==> src/rtl/cpu_seq_pkg.sv <==
// Shared encodings for the CPU control sequencer: FSM states, opcode classes,
// the HALT opcode pattern, PC-select codes and the decoded-class bundle.
package cpu_seq_pkg;

  typedef enum logic [2:0] {
    ST_RST   = 3'd0,
    ST_FETCH = 3'd1,
    ST_EXEC  = 3'd2,
    ST_MEM   = 3'd3,
    ST_WB    = 3'd4,
    ST_HALT  = 3'd5,
    ST_FAULT = 3'd6,
    ST_STEPW = 3'd7
  } state_e;

  localparam logic [1:0] CLS_ALU    = 2'b00;
  localparam logic [1:0] CLS_LOAD   = 2'b01;
  localparam logic [1:0] CLS_STORE  = 2'b10;
  localparam logic [1:0] CLS_BRANCH = 2'b11;

  localparam logic [4:0] HALT_PAT = 5'b11111;

  localparam logic [1:0] PS_HOLD = 2'b00;
  localparam logic [1:0] PS_INC  = 2'b01;
  localparam logic [1:0] PS_BR   = 2'b10;

  typedef struct packed {
    logic is_alu;
    logic is_load;
    logic is_store;
    logic is_branch;
    logic is_halt;
  } iclass_t;

endpackage

==> src/rtl/cpu_seq_class_decode.sv <==
// Combinational opcode-class decode of the instruction register.
// The HALT pattern lives inside class 11 and wins over BRANCH.
module cpu_seq_class_decode
  import cpu_seq_pkg::*;
#(
  parameter int IW = 16
) (
  input  logic [IW-1:0] IR,
  output iclass_t       cls
);

  logic [1:0] opc_s;
  logic       halt_s;
  logic       unused_ir_s;

  assign opc_s       = IR[IW-1:IW-2];
  assign halt_s      = (IR[IW-1:IW-5] == HALT_PAT);
  assign unused_ir_s = ^IR[IW-6:0];

  // One-hot class flags from the opcode field
  always_comb begin
    cls = '0;
    if (halt_s) begin
      cls.is_halt = 1'b1;
    end else begin
      case (opc_s)
        CLS_ALU:    cls.is_alu    = 1'b1;
        CLS_LOAD:   cls.is_load   = 1'b1;
        CLS_STORE:  cls.is_store  = 1'b1;
        CLS_BRANCH: cls.is_branch = 1'b1;
        default:    cls           = '0;
      endcase
    end
  end

endmodule

==> src/rtl/cpu_control_sequencer.sv <==
// Multi-cycle FETCH/EXEC/MEM/WB control FSM for the 16-bit CPU.
// Define CPU_SEQ_STEP_EN to park in STEPW after every retire until a rising edge on step.
module cpu_control_sequencer
  import cpu_seq_pkg::*;
#(
  parameter int IW     = 16,
  parameter int MEM_TO = 15
) (
  input  logic          clk,
  input  logic          reset,
  input  logic [IW-1:0] IR,
  input  logic          mem_ready,
  input  logic          branch_cond,
  input  logic          step,
  output logic [2:0]    State,
  output logic [1:0]    PS,
  output logic          IR_L,
  output logic          WR,
  output logic          MemRead,
  output logic          MemWrite,
  output logic          instr_done,
  output logic          halted,
  output logic          mem_fault
);

  localparam int CW = (MEM_TO > 1) ? $clog2(MEM_TO + 1) : 1;

`ifdef CPU_SEQ_STEP_EN
  localparam state_e RETIRE_ST = ST_STEPW;
`else
  localparam state_e RETIRE_ST = ST_FETCH;
`endif

  state_e        state_q, state_d;
  logic [CW-1:0] cnt_q, cnt_d;
  logic          mem_is_load_q, mem_is_load_d;
  logic          mem_read_q, mem_read_d;
  logic          mem_write_q, mem_write_d;
  logic          wr_q, wr_d;
  logic          halted_q, halted_d;
  logic          fault_q, fault_d;

  logic          wait_s;
  logic          timeout_s;
  logic          ir_l_s;
  logic [1:0]    ps_s;
  logic          done_s;
  iclass_t       cls_s;

  cpu_seq_class_decode #(.IW(IW)) u_class_decode (
    .IR  (IR),
    .cls (cls_s)
  );

`ifdef CPU_SEQ_STEP_EN
  logic step_q, step_d, step_rise_s;

  assign step_d      = step;
  assign step_rise_s = step & ~step_q;

  // Previous step level for edge detection, so a held step fires only once
  always_ff @(posedge clk or posedge reset) begin
    if (reset) begin
      step_q <= 1'b0;
    end else begin
      step_q <= step_d;
    end
  end
`else
  logic unused_step_s;

  assign unused_step_s = step;
`endif

  assign wait_s    = ((state_q == ST_FETCH) || (state_q == ST_MEM)) && !mem_ready;
  assign timeout_s = (MEM_TO != 0) && wait_s && (cnt_q == CW'(MEM_TO - 1));

  // State register, timeout counter and registered request/status strobes
  always_ff @(posedge clk or posedge reset) begin
    if (reset) begin
      state_q       <= ST_RST;
      cnt_q         <= '0;
      mem_is_load_q <= 1'b0;
      mem_read_q    <= 1'b0;
      mem_write_q   <= 1'b0;
      wr_q          <= 1'b0;
      halted_q      <= 1'b0;
      fault_q       <= 1'b0;
    end else begin
      state_q       <= state_d;
      cnt_q         <= cnt_d;
      mem_is_load_q <= mem_is_load_d;
      mem_read_q    <= mem_read_d;
      mem_write_q   <= mem_write_d;
      wr_q          <= wr_d;
      halted_q      <= halted_d;
      fault_q       <= fault_d;
    end
  end

  // Next-state logic and handshake timeout counting
  always_comb begin
    state_d       = state_q;
    mem_is_load_d = mem_is_load_q;
    case (state_q)
      ST_RST: state_d = ST_FETCH;
      ST_FETCH: begin
        if (timeout_s) begin
          state_d = ST_FAULT;
        end else if (mem_ready) begin
          state_d = ST_EXEC;
        end else begin
          state_d = ST_FETCH;
        end
      end
      ST_EXEC: begin
        if (cls_s.is_halt) begin
          state_d = ST_HALT;
        end else if (cls_s.is_branch) begin
          state_d = RETIRE_ST;
        end else if (cls_s.is_load) begin
          state_d       = ST_MEM;
          mem_is_load_d = 1'b1;
        end else if (cls_s.is_store) begin
          state_d       = ST_MEM;
          mem_is_load_d = 1'b0;
        end else if (cls_s.is_alu) begin
          state_d = ST_WB;
        end else begin
          state_d = ST_FETCH;
        end
      end
      ST_MEM: begin
        if (timeout_s) begin
          state_d = ST_FAULT;
        end else if (mem_ready) begin
          state_d = mem_is_load_q ? ST_WB : RETIRE_ST;
        end else begin
          state_d = ST_MEM;
        end
      end
      ST_WB:    state_d = RETIRE_ST;
      ST_HALT:  state_d = ST_HALT;
      ST_FAULT: state_d = ST_FAULT;
      ST_STEPW: begin
`ifdef CPU_SEQ_STEP_EN
        if (step_rise_s) begin
          state_d = ST_FETCH;
        end else begin
          state_d = ST_STEPW;
        end
`else
        state_d = ST_FETCH;
`endif
      end
      default: state_d = ST_FAULT;
    endcase

    if (state_d != state_q) begin
      cnt_d = '0;
    end else if (wait_s) begin
      cnt_d = cnt_q + CW'(1);
    end else begin
      cnt_d = cnt_q;
    end
  end

  // Output logic: handshake-qualified strobes this cycle, request flops for the next state
  always_comb begin
    ir_l_s      = 1'b0;
    ps_s        = PS_HOLD;
    done_s      = 1'b0;
    mem_read_d  = 1'b0;
    mem_write_d = 1'b0;
    wr_d        = 1'b0;
    halted_d    = 1'b0;
    fault_d     = 1'b0;

    case (state_q)
      ST_FETCH: begin
        if (mem_ready) begin
          ir_l_s = 1'b1;
          ps_s   = PS_INC;
        end else begin
          ir_l_s = 1'b0;
        end
      end
      ST_EXEC: begin
        if (cls_s.is_halt) begin
          done_s = 1'b1;
        end else if (cls_s.is_branch) begin
          done_s = 1'b1;
          ps_s   = branch_cond ? PS_BR : PS_HOLD;
        end else begin
          done_s = 1'b0;
        end
      end
      ST_MEM: done_s = mem_ready && !mem_is_load_q;
      ST_WB:  done_s = 1'b1;
      default: done_s = 1'b0;
    endcase

    // Requests are registered from the state being entered so they drop with the state
    case (state_d)
      ST_FETCH: mem_read_d = 1'b1;
      ST_MEM: begin
        mem_read_d  = mem_is_load_d;
        mem_write_d = !mem_is_load_d;
      end
      ST_WB:    wr_d     = 1'b1;
      ST_HALT:  halted_d = 1'b1;
      ST_FAULT: fault_d  = 1'b1;
      default:  wr_d     = 1'b0;
    endcase
  end

  assign State      = state_q;
  assign PS         = ps_s;
  assign IR_L       = ir_l_s;
  assign WR         = wr_q;
  assign MemRead    = mem_read_q;
  assign MemWrite   = mem_write_q;
  assign instr_done = done_s;
  assign halted     = halted_q;
  assign mem_fault  = fault_q;

endmodule
==> config.mk <==
export PLATFORM = asap7
export DESIGN_NAME = cpu_control_sequencer
export DESIGN_NICKNAME = d
export VERILOG_FILES = /design/src/rtl/cpu_seq_pkg.sv /design/src/rtl/cpu_seq_class_decode.sv /design/src/rtl/cpu_control_sequencer.sv
export SDC_FILE = /design/constraint.sdc
export NUM_CORES = 1
export LEC_CHECK = 0
export BUFFER_PORTS_ARGS = -buffer_cell BUFx2_ASAP7_75t_R
export CORE_MARGIN = 0.75
export CORE_UTILIZATION = 52
export CORNER = BC
export DETAILED_ROUTE_END_ITERATION = 10
export HOLD_SLACK_MARGIN = 12.0
export PLACE_DENSITY_LB_ADDON = 0.1
export SYNTH_ARGS = -nofsm -noshare
export SYNTH_HDL_FRONTEND = slang
export SYNTH_HIERARCHICAL = 1
export SYNTH_MINIMUM_KEEP_SIZE = 0
export SYNTH_SLANG_ARGS = --single-unit
==> constraint.sdc <==
# times in ps, capacitances in fF
create_clock -name clk -period 270 [get_ports clk]
set_input_delay 54 -clock clk [delete_from_list [all_inputs] [get_ports clk]]
set_output_delay 54 -clock clk [all_outputs]
set_load 10 [all_outputs]
==> metrics.md, run 1 <==
| Metric | Value |
|---|---|
| Yosys cell types | 34 |
| Crit path kind | input port to output port |
| Critical path buffers and inverters | 2 |
| Area contributors post-synth | DFFASRHQNx1, NOR2x1, AND4x1, BUFx6f, INVx1 |
| Worst Tran Pin Value | 76.18 ps |
| Crit path required time | between 200 and 250 ps |
| Area leader, netlist | DFFASRHQNx1 |
| Yosys Warn Count | 33 |
| Wirelength per Cell | 1.302 um |
| Crit path DAT | 204 ps |
| GRT Total Usage | 6.812% |
| Post-synth ARST share | 100.0% |
| Placer Congestion | 0.5061 |
| RSZ-0062 raised after global routing | no |
| Synthesized instance count | 104 |
| Grt ovf | 0 |
| Crit Path Max Fanout | 5 |
| Post-CTS Resized | 0 |
| Post-CTS setup buffers | 0 |
| H-Tree Depth | 1 |
| Slowest-stage cell, CP | AND5x1 |
| DR pass1 iterations | 3 |
| M2 WL | 77 um |
| Fin. max-slew vios | 0 |
| Peak VDD IR | 0.01184 V |
| Layout Skew | 2.314 ps |
| Die height | 6.682 um |
| Power consumption | roughly 0.56 mW |
| Worst path cell trace | BUFx2 > AND5x1 > NOR2x1 > OR3x1 > OAI21x1 > AO32x1 > BUFx2 |
| Global-route wire length before repair | 381 um |
| Initial Util | between 50% and 60% |
| Critical path's most frequent cell | BUFx2 |
| Final Cycle Share | 95.51% |
| Core ar. | between 20 and 25 sq um |
| Fmax | 3.878 GHz |
| I/O Buffers | 20 |
| Via/cell ratio | 5.497 |
| Max cap viols | 0 |
| Clock sink count | 13 |
| TritonCTS clock tree | built |
| Io pins | 33 |
| Dominant synthesized flop cell | DFFASRHQNx1 |
| Power per cell area | 33370 mW/mm^2 |
| Vias in the first global route | between 900 and 1000 |
| Routed WL | approximately 220 um |
| Cell area after synthesis | about 14 sq um |
| Minimum clock period | 257.9 ps |
| Wire length on M3 | 120 um |
| DRC | 0 |
| CTS root buffer | BUFx2 |
| Clk slew on worst S/H paths | around 17 ps |
| Nets | 155 |
| Total CTS buffers | 3 |
| DR vias | roughly 930 |
| # diodes | 0 |
| Yosys top cell area share | a little over a third |
| Crit start category | input port |
| Hold Violations, Final | 0 |
| DIE AREA | 44.65 sq um |
| Worst hold path class | input port to async pin |
| M4 WL | ~15 um |
| Register bit total from synthesis | 13 |
| Critical Path End Type | output port |
| Width of the die | 6.682 um |
| CP delay by family, top | simple AND/OR/NAND/NOR gates |
| DPL Wire Length | 187.2 um |
| Slew HR | 76.20% |
| Antenna Nets Post-Route | 0 |
| Leakage | between 8 and 9 nW |
| Max stage delay on crit path | 36 ps |
| Register area share after synthesis | approximately a third |
| Count of final setup violators | 0 |
| DR iter-0 viols | 10 |
| Rows | 18 |
| Outcome | completed |
| CTS max path bufs | 2 |
| Post-CTS Hold Buffers | 0 |
| Worst-Skew Late Latency | 31 ps |
| Largest net degree at the start of global routing | 14 |
| Share of cells above drive strength 1 | 39.10% |
| Setup TNS | 0 ps |
| Area Growth Syn to Fin | 19.10% |
| Syn avg cell area | 0.1343 sq um |
==> where the power goes <==
group / internal [mW] / switching (mW)
clock: 0.0398 / 0.0238
combinational: 0.135 / 0.224
sequential: 0.0979 / 0.0352
total: 0.273 / 0.283
==> worst register-to-register path, delay by kind of cell (launching register included) <==
kind | cells | stage delay, ps
xor+xnor | 2 | 62
compound gates | 1 | 19
flops | 1 | 74
simple gates | 2 | 40
==> metrics by stage <==
stage / setup WS [ps] / cell area, sq um / instances / hold slack (ps) / util (%)
3_3_place_gp: 14.26 / 16.18 / 165 / 57.46 / 64.91
2_1_floorplan: 27.12 / 14.49 / 116 / 56.55 / -
3_5_place_dp: 12.35 / 16.18 / 165 / 57.87 / 64.91
4_1_cts: 12.39 / 16.64 / 169 / 37.57 / 66.73
5_1_grt: 6.787 / 16.64 / 169 / 37.97 / 66.73
6_report: 12.12 / 16.64 / 169 / 37.38 / 66.73
==> synth_stat cells (3+ instances only) <==
library cell  instances
OR4x1                 3
INVx1                13
AND4x1                6
AND3x2                3
DFFASRHQNx1          13
AO21x1                3
NOR2x1                8
XNOR2x2               3
AND2x2                6
OR3x1                 4
OAI21x1               4
AND3x1                3
BUFx6f                4
AO32x1                3
==> state kept, by name (all words and copies together) (netlist names) <==
register and cells:
cnt_q 4, halted 1, State 3, MemWrite 1, WR 1, mem_fault 1, MemRead 1, mem_is_load_q 1
==> layout make-up <==
class | instances | area (sq um)
clock buffer | 4 | 0.4520
fill | 147 | 8.296
inverter | 18 | 0.9185
multi-input combinational | 64 | 7.173
sequential | 13 | 4.928
tap | 36 | 1.050
tie | 13 | 0.5686
timing repair buffer | 21 | 1.545
==> layout by cell type, fill, tap and decap left out, drive strengths merged, types with 2 or more instances in the layout <==
cell type,instances
AOI211,2
XOR2,2
AO21,3
NOR2,8
NAND2,3
OR3,4
OR4,3
AND3,6
OAI21,4
BUF,25
TIEHI,13
XNOR2,3
INV,18
DFFASRHQN,13
OR2,2
AO32,3
AND4,6
AND2,7
==> path summary, 6_finish.rpt <==
check	start	end	slack (ps)	cells past startpoint
setup / recovery	IR[14]	instr_done	12	7
hold / removal	reset	cnt_q[3]$_DFFE_PP0P_	37	2
setup reg to reg	State[0]$_DFF_PP0_	cnt_q[3]$_DFFE_PP0P_	62	5
hold reg to reg	mem_is_load_q$_DFF_PP0_	mem_is_load_q$_DFF_PP0_	57	2
max in group asynchronous	reset	State[2]$_DFF_PP0_	219	2
min in group clk	mem_is_load_q$_DFF_PP0_	mem_is_load_q$_DFF_PP0_	57	2
==> metal layers <==
layer | part of all wire (%) | up-vias | GRT usage (%)
M3 | 55 | 41 | 15.42
M2 | 35 | 484 | 12.50
M5 | 3.6 | 0 | 1.826
M7 | 0 | - | 0
M1 | - | 390 | -
M4 | 6.8 | 14 | 3.229
M6 | 0 | 0 | 0
==> logic make-up after synthesis <==
kind of cell	Yosys count	synth area share, %
AOI/OAI and AO/OA	16	14.20
and+or+nand+nor	43	31.42
DFF	13	35.28
other	1	0.3132
buffers and inverters	26	13.05
xor gates and xnor gates	5	5.741
(Power assumes the default switching activity.)
==> run 2: changes to the inputs <==
Settings changed: CORE_UTILIZATION 52 to 50, SYNTH_HIERARCHICAL 1 to default, SYNTH_MINIMUM_KEEP_SIZE 0 to default.
==> run 2 against run 1 <==
Against the previous run:
- cell count down 3.0%
- non-clock buffer count grew 1
- register-to-register slack about the same
- flip-flop and latch count is the same
- utilization shrank 1.2 points
- design area down 4.9%
- power shrank 78%
- wire length shrank 4.5%
- critical path depth shrank 3
- die area fell by 5.2%
- synthesized cell count is 9.6% lower
- synthesized area down 10%
- critical endpoint unchanged
- largest cell class unchanged
- largest power group is now the clock network
==> metrics.md, run 2 <==
| Metric | Value |
|---|---|
| Antenna Nets Post-Route | 0 (unchanged) |
| CTS root buffer | BUFx2 |
| Register bit total from synthesis | 13 (unchanged) |
| RSZ-0062 raised after global routing | no |
| Area Growth Syn to Fin | 26.16% |
| Post-synth ARST share | 100.0% (unchanged) |
| Fill cells | 149 (+1.4%) |
| Commonest non-fill, non-tap cell in the layout | BUFx2 |
| Nets | 150 (-3.2%) |
| DPL Wire Length | 170.3 um (-9.0%) |
| Commonest non-fill, non-tap cells in the layout | BUFx2, DFFASRHQNx1, TIEHIx1 |
| Power per cell area | 7549 mW/mm^2 (-77%) |
| Minimum clock period | 238.7 ps (-19.17 ps) |
| Largest family of logic cells by synthesized area | simple AND/OR/NAND/NOR gates |
| Synth cell count leaders | DFFASRHQNx1, INVx1, AND3x1 |
| Yosys cell types | 30 (-12%) |
| Post-CTS Hold Buffers | 0 (unchanged) |
| Count of final setup violators | 0 (unchanged) |
| DRC | 0 (unchanged) |
| Post-CTS setup buffers | 0 (unchanged) |
| Io pins | 33 (unchanged) |
| Peak VDD IR | 0.004557 V (-62%) |
| Yosys top cell area share | 39.30% (+4.0 points) |
| Worst-Skew Late Latency | 31 ps (about the same) |
| Crit path DAT | 185 ps (-19 ps) |
| Grt ovf | 0 (unchanged) |
| Total CTS buffers | 3 (unchanged) |
| Largest register FFs | 4 (unchanged) |
| Yosys Warn Count | 1 (-97%) |
| Max cap viols | 0 (unchanged) |
| Crit path kind | flop to output port |
| Setup TNS | 0 ps (unchanged) |
| Clk slew on worst S/H paths | 18 ps (+2 ps) |
| DR vias | 951 (+2.4%) |
| Top-count cell post-synth | DFFASRHQNx1 |
| Syn avg cell area | 0.1334 sq um (-0.68%) |
| Fmax | 4.189 GHz (+8.0%) |
| CTS max path bufs | 2 (unchanged) |
| Outcome | completed |
| Post-CTS Resized | 0 (unchanged) |
| Compound-cell area share of the yosys netlist | 16.40% (+2.2 points) |
| Synthesized instance count | 94 (-9.6%) |
| Register area share after synthesis | 39.30% (+4.0 points) |
| Critical Path End Type | output port |
| Largest net degree at the start of global routing | 14 (unchanged) |
| Die height | 6.507 um (-2.6%) |
| # diodes | 0 (unchanged) |
| Fin. max-slew vios | 0 (unchanged) |
| DIE AREA | 42.34 sq um (-5.2%) |
| DR iter-0 viols | 14 (+4) |
| Area leader, netlist | DFFASRHQNx1 |
| Global-route wire length before repair | 353 um (-7.3%) |
| Via/cell ratio | 5.799 (+5.5%) |
| Rows | 18 (unchanged) |
| Routed WL | 210 um (-4.5%) |
| Final cell count without fillers | 164 (-3.0%) |
| Share of cells above drive strength 1 | 42.19% (+3.1 points) |
| Crit path required time | 216 ps (about the same) |
| Clock sink count | 13 (unchanged) |
| Vias in the first global route | 886 (-8.3%) |
| Slew HR | 76.11% (-0.087 points) |
| Final Cycle Share | 88.41% (-7.1 points) |
| Simple-gate share of the synthesized area | 28.37% (-3.0 points) |
| DR pass1 iterations | 2 (-1) |
| M4 WL | 16 um (+6.7%) |
| Layout Skew | 2.475 ps (+0.1611 ps) |
| Dominant synthesized flop cell | DFFASRHQNx1 |
| GRT Total Usage | 6.513% (-0.30 points) |
| Wire length on M3 | 111 um (-7.5%) |
| Power consumption | 0.1194 mW (-78%) |
| Crit Path Max Fanout | 9 (+4) |
| Worst Tran Pin Value | 76.45 ps (+0.2789 ps) |
| # placed instances | 160 (-3.0%) |
| Initial Util | 51.93% (-4.1 points) |
| Wirelength per Cell | 1.280 um (-1.6%) |
| Crit start category | flop |
| H-Tree Depth | 1 (unchanged) |
| I/O Buffers | 20 (unchanged) |
| Area contributors post-synth | DFFASRHQNx1, AND3x1, AND2x2, AO21x1, INVx1 |
| Width of the die | 6.507 um (-2.6%) |
| TritonCTS clock tree | built |
| M2 WL | 75 um (-2.6%) |
| Placer Congestion | 0.5340 (+5.5%) |
| XOR/XNOR Fraction of Synth Area | 6.395% (+0.65 points) |
| Core ar. | 24.14 sq um (-3.2%) |
| Worst hold path class | input port to async pin |
| Synthesized-area fraction occupied by adder cells | 0% (unchanged) |
| Hold Violations, Final | 0 (unchanged) |
| Cell area after synthesis | 12.54 sq um (-10%) |
| Leakage | 9.410 nW (+9.6%) |
| Most flops, register | cnt_q |
## run 2: cell types whose count changed after synthesis, sizes merged, moves of 3 or more
cell | before | now
AND3 | 6 | 9
AND4 | 6 | 3
AO21 | 3 | 6
BUF | 8 | 4
NOR2 | 8 | 4
## run 2: cells by family (layout without fill, tap and decap cells)
kind of cell / Yosys count / after routing
XOR/XNOR: 5 / 5
flip-flops: 13 / 13
buffers and inverters: 20 / 42
AO/OA/AOI/OAI: 17 / 17
other: 1 / 13
AND/OR/NAND/NOR: 38 / 38
## run 2: worst paths after layout
kind	from	endpoint	slack, ps	cells after the start
setup / recovery	State[2]$_DFF_PP0_	instr_done	31	4
hold / removal	reset	MemRead$_DFF_PP0_	37	2
hold reg to reg	mem_is_load_q$_DFF_PP0_	mem_is_load_q$_DFF_PP0_	47	1
setup reg to reg	State[2]$_DFF_PP0_	cnt_q[0]$_DFFE_PP0P_	60	5
min in group clk	IR[14]	mem_is_load_q$_DFF_PP0_	42	3
max in group asynchronous	reset	State[0]$_DFF_PP0_	219	2
## run 2: report_power, final
| group | internal [mW] | leakage (nW) | switching, mW | total, mW |
|---|---|---|---|---|
| clock | 0.0398 | 0.359 | 0.0238 | 0.0636 |
| combinational | 0.00372 | 7.64 | 0.00629 | 0.0100 |
| sequential | 0.0458 | 1.41 | 0 | 0.0458 |
## run 2: area by class of cell
| cell class | count | area, sq um | area share [%] |
|---|---|---|---|
| clock buffer | 4 | 0.4520 | 2.857 |
| inverter | 16 | 0.7727 | 4.885 |
| multi-input combinational | 60 | 6.415 | 40.55 |
| sequential | 13 | 4.928 | 31.15 |
| tap | 36 | 1.050 | 6.636 |
| tie | 13 | 0.5686 | 3.594 |
| timing repair buffer | 22 | 1.633 | 10.32 |
## run 2: stage by stage
stage	hold WS (ps)	area, sq um	setup WS, ps	utilization, %
6_report	37.00	15.82	31.29	65.52
5_1_grt	38.49	15.82	25.28	65.52
3_3_place_gp	46.33	15.37	47.23	63.65
2_1_floorplan	42.65	13.06	40.17	-
3_5_place_dp	47.04	15.37	46.20	63.65
4_1_cts	37.90	15.82	31.67	65.52
## run 2: layer usage
layer | share of wire, % | track usage [%] | vias up
M7 | 0 | 0 | -
M6 | 0 | 0 | 0
M5 | 3.3 | 1.569 | 0
M4 | 7.6 | 3.327 | 17
M3 | 53 | 13.19 | 49
M2 | 36 | 13.78 | 518
M1 | - | - | 367
## run 2: critical path, stage by stage (launching register included)
cell	delay, ps
DFFASRHQNx1	66
INVx2	24
AND3x1	17
OR3x1	19
BUFx2	25
==> run 3: changes to the inputs <==
Settings changed: MAX_ROUTING_LAYER from default to M5.
==> run 3 against run 2 <==
Against the previous run:
- clock skew about the same
- die area stayed put
- global-route usage increased by 2.0 points
- non-clock buffer count unchanged
- wire length unchanged
- combinational power about the same
- clock-buffer cell count unchanged
- largest cell class unchanged
- design area unchanged
- sequential power barely moved
- utilization unchanged
- fmax is essentially flat
- first-iteration DRC count is 7.1% higher
==> metrics.md, run 3 (synthesis results as in run 2) <==
| Metric | Value |
|---|---|
| Outcome | completed |
| Layout Skew | 2.460 ps (-0.01543 ps) |
| Commonest non-fill, non-tap cell in the layout | BUFx2 |
| Antenna Nets Post-Route | 0 (unchanged) |
| Worst-Skew Late Latency | 31 ps (about the same) |
| Max cap viols | 0 (unchanged) |
| RSZ-0062 raised after global routing | no |
| Switching fraction of total power | 25.18% (about the same) |
| Worst path cell trace | INVx2 > AND3x1 > OR3x1 > BUFx2 |
| DR vias | 954 (+0.32%) |
| Dpl cell area | 15.37 sq um (unchanged) |
| M2 GRT Util | 14.43% (+0.65 points) |
| Clock sink count | 13 (unchanged) |
| Worst setup margin | 31.27 ps (-0.01800 ps) |
| Width of the die | 6.507 um (unchanged) |
| Hold Violations, Final | 0 (unchanged) |
| Leakage | 9.410 nW (unchanged) |
| DR iter-0 viols | 15 (+1) |
| Commonest non-fill, non-tap cells in the layout | BUFx2, DFFASRHQNx1, TIEHIx1 |
| M3 GRT Util | 13.04% (-0.15 points) |
| R2r endpoint | cnt_q[0]$_DFFE_PP0P_ |
| Core ar. | 24.14 sq um (unchanged) |
| Fmax | 4.189 GHz (about the same) |
| Post-CTS setup buffers | 0 (unchanged) |
| R2R Setup Slk | 60 ps (about the same) |
| Clk slew on worst S/H paths | 18 ps (about the same) |
| Nets | 150 (unchanged) |
| Peak VDD IR | 0.004557 V (about the same) |
| Power per cell area | 7548 mW/mm^2 (about the same) |
| Grt ovf | 0 (unchanged) |
| Gate power share | 8.4% (about the same) |
| Largest net degree at the start of global routing | 14 (unchanged) |
| Pre-CTS setup slack | 46.17 ps (-0.03430 ps) |
| Internal power | 0.08933 mW (about the same) |
| Max stage delay on crit path | 66 ps (about the same) |
| Via/cell ratio | 5.817 (+0.32%) |
| Seq pwr share | 38.4% (about the same) |
| Critical path buffers and inverters | 2 (unchanged) |
| Total CTS buffers | 3 (unchanged) |
| Vias in the first global route | 889 (+0.34%) |
| Fin area | 15.82 sq um (unchanged) |
| Critical Path End Type | output port |
| Fill cells | 149 (unchanged) |
| R2R cell count | 5 (unchanged) |
| Worst hold path class | input port to async pin |
| Wirelength per Cell | 1.280 um (unchanged) |
| I/O Buffers | 20 (unchanged) |
| Largest register FFs | 4 (unchanged) |
| Crit start category | flop |
| Crit path DAT | 185 ps (about the same) |
| Post-CTS Hold Buffers | 0 (unchanged) |
| Count of final setup violators | 0 (unchanged) |
| GRT Total Usage | 8.476% (+2.0 points) |
| Crit path required time | 216 ps (about the same) |
| CP delay by family, top | flip-flops |
| Post-CTS Resized | 0 (unchanged) |
| Setup TNS | 0 ps (unchanged) |
| CTS root buffer | BUFx2 |
| Final Cycle Share | 88.42% (about the same) |
| Net switching power | 0.03006 mW (about the same) |
| DR pass1 iterations | 2 (unchanged) |
| Share of cells above drive strength 1 | 42.19% (unchanged) |
| Slew HR | 76.07% (about the same) |
| Crit path kind | flop to output port |
| Crit Path Max Fanout | 9 (unchanged) |
| # diodes | 0 (unchanged) |
| Area Growth Syn to Fin | 26.16% (unchanged) |
| Worst Tran Pin Value | 76.59 ps (+0.1356 ps) |
| CTS max path bufs | 2 (unchanged) |
| Crit path from | State[2]$_DFF_PP0_ |
| Clk pwr share | 53.2% (about the same) |
| Routed WL | 210 um (unchanged) |
| TritonCTS clock tree | built |
| Worst R2R Start | State[2]$_DFF_PP0_ |
| Gr busiest metal | M2 |
| Slowest-stage cell, CP | DFFASRHQNx1 |
| M4 global-route usage | 2.419% (-0.91 points) |
| Initial Util | 51.93% (unchanged) |
| Rows | 18 (unchanged) |
| Io pins | 33 (unchanged) |
| Global-route wire length before repair | 352 um (-0.28%) |
| DRC | 0 (unchanged) |
| Fin. max-slew vios | 0 (unchanged) |
| Minimum clock period | 238.7 ps (+0.01800 ps) |
| Most flops, register | cnt_q |
| DIE AREA | 42.34 sq um (unchanged) |
| DPL Wire Length | 170.3 um (unchanged) |
| Die height | 6.507 um (unchanged) |
| Placer Congestion | 0.5371 (+0.58%) |
| H-Tree Depth | 1 (unchanged) |
==> run 3: cell counts in the layout (fill, tap and decap cells not counted) <==
Identical to the previous run, type by type.
==> run 3: power by group through the flow <==
stage | combinational (mW) | clock [mW] | sequential (mW)
floorplan | 0.00590 | 0 | 0.0472
global placement | 0.00989 | 0 | 0.0472
detailed placement | 0.0100 | 0 | 0.0472
CTS | 0.0100 | 0.0645 | 0.0458
global route | 0.0107 | 0.0664 | 0.0458
finish | 0.0100 | 0.0635 | 0.0458
==> run 3: final cells by class <==
cell class / instances / area [sq um] / share of cell area, %
Inverter: 16 / 0.7727 / 4.885
Tie cell: 13 / 0.5686 / 3.594
Multi-Input combinational cell: 60 / 6.415 / 40.55
Sequential cell: 13 / 4.928 / 31.15
Clock buffer: 4 / 0.4520 / 2.857
Tap cell: 36 / 1.050 / 6.636
Timing Repair Buffer: 22 / 1.633 / 10.32
==> run 3: layer usage <==
layer	wire length (um)	part of all wire (%)
M7	0	0
M6	0	0
M5	9	4.3
M4	10	4.8
M3	109	52
M2	81	39
==> run 3: worst max path at each step <==
stage,to,slack [ps],depth (start not counted)
after global routing,instr_done,25,4
after global placement,cnt_q[0]$_DFFE_PP0P_,47,6
after detailed placement,cnt_q[0]$_DFFE_PP0P_,46,6
final,instr_done,31,4
after CTS,instr_done,32,4
after floorplan,PS[0],40,5
==> run 3: stage by stage <==
step	total power [mW]	utilization, %	cells	hold slack (ps)
after global routing	0.1229	65.52	164	38.48
after detailed placement	0.05724	63.65	160	47.05
final	0.1194	65.52	164	37.06
after floorplan	0.05313	-	106	42.65
after global placement	0.05712	63.65	160	46.34
after CTS	0.1203	65.52	164	37.90
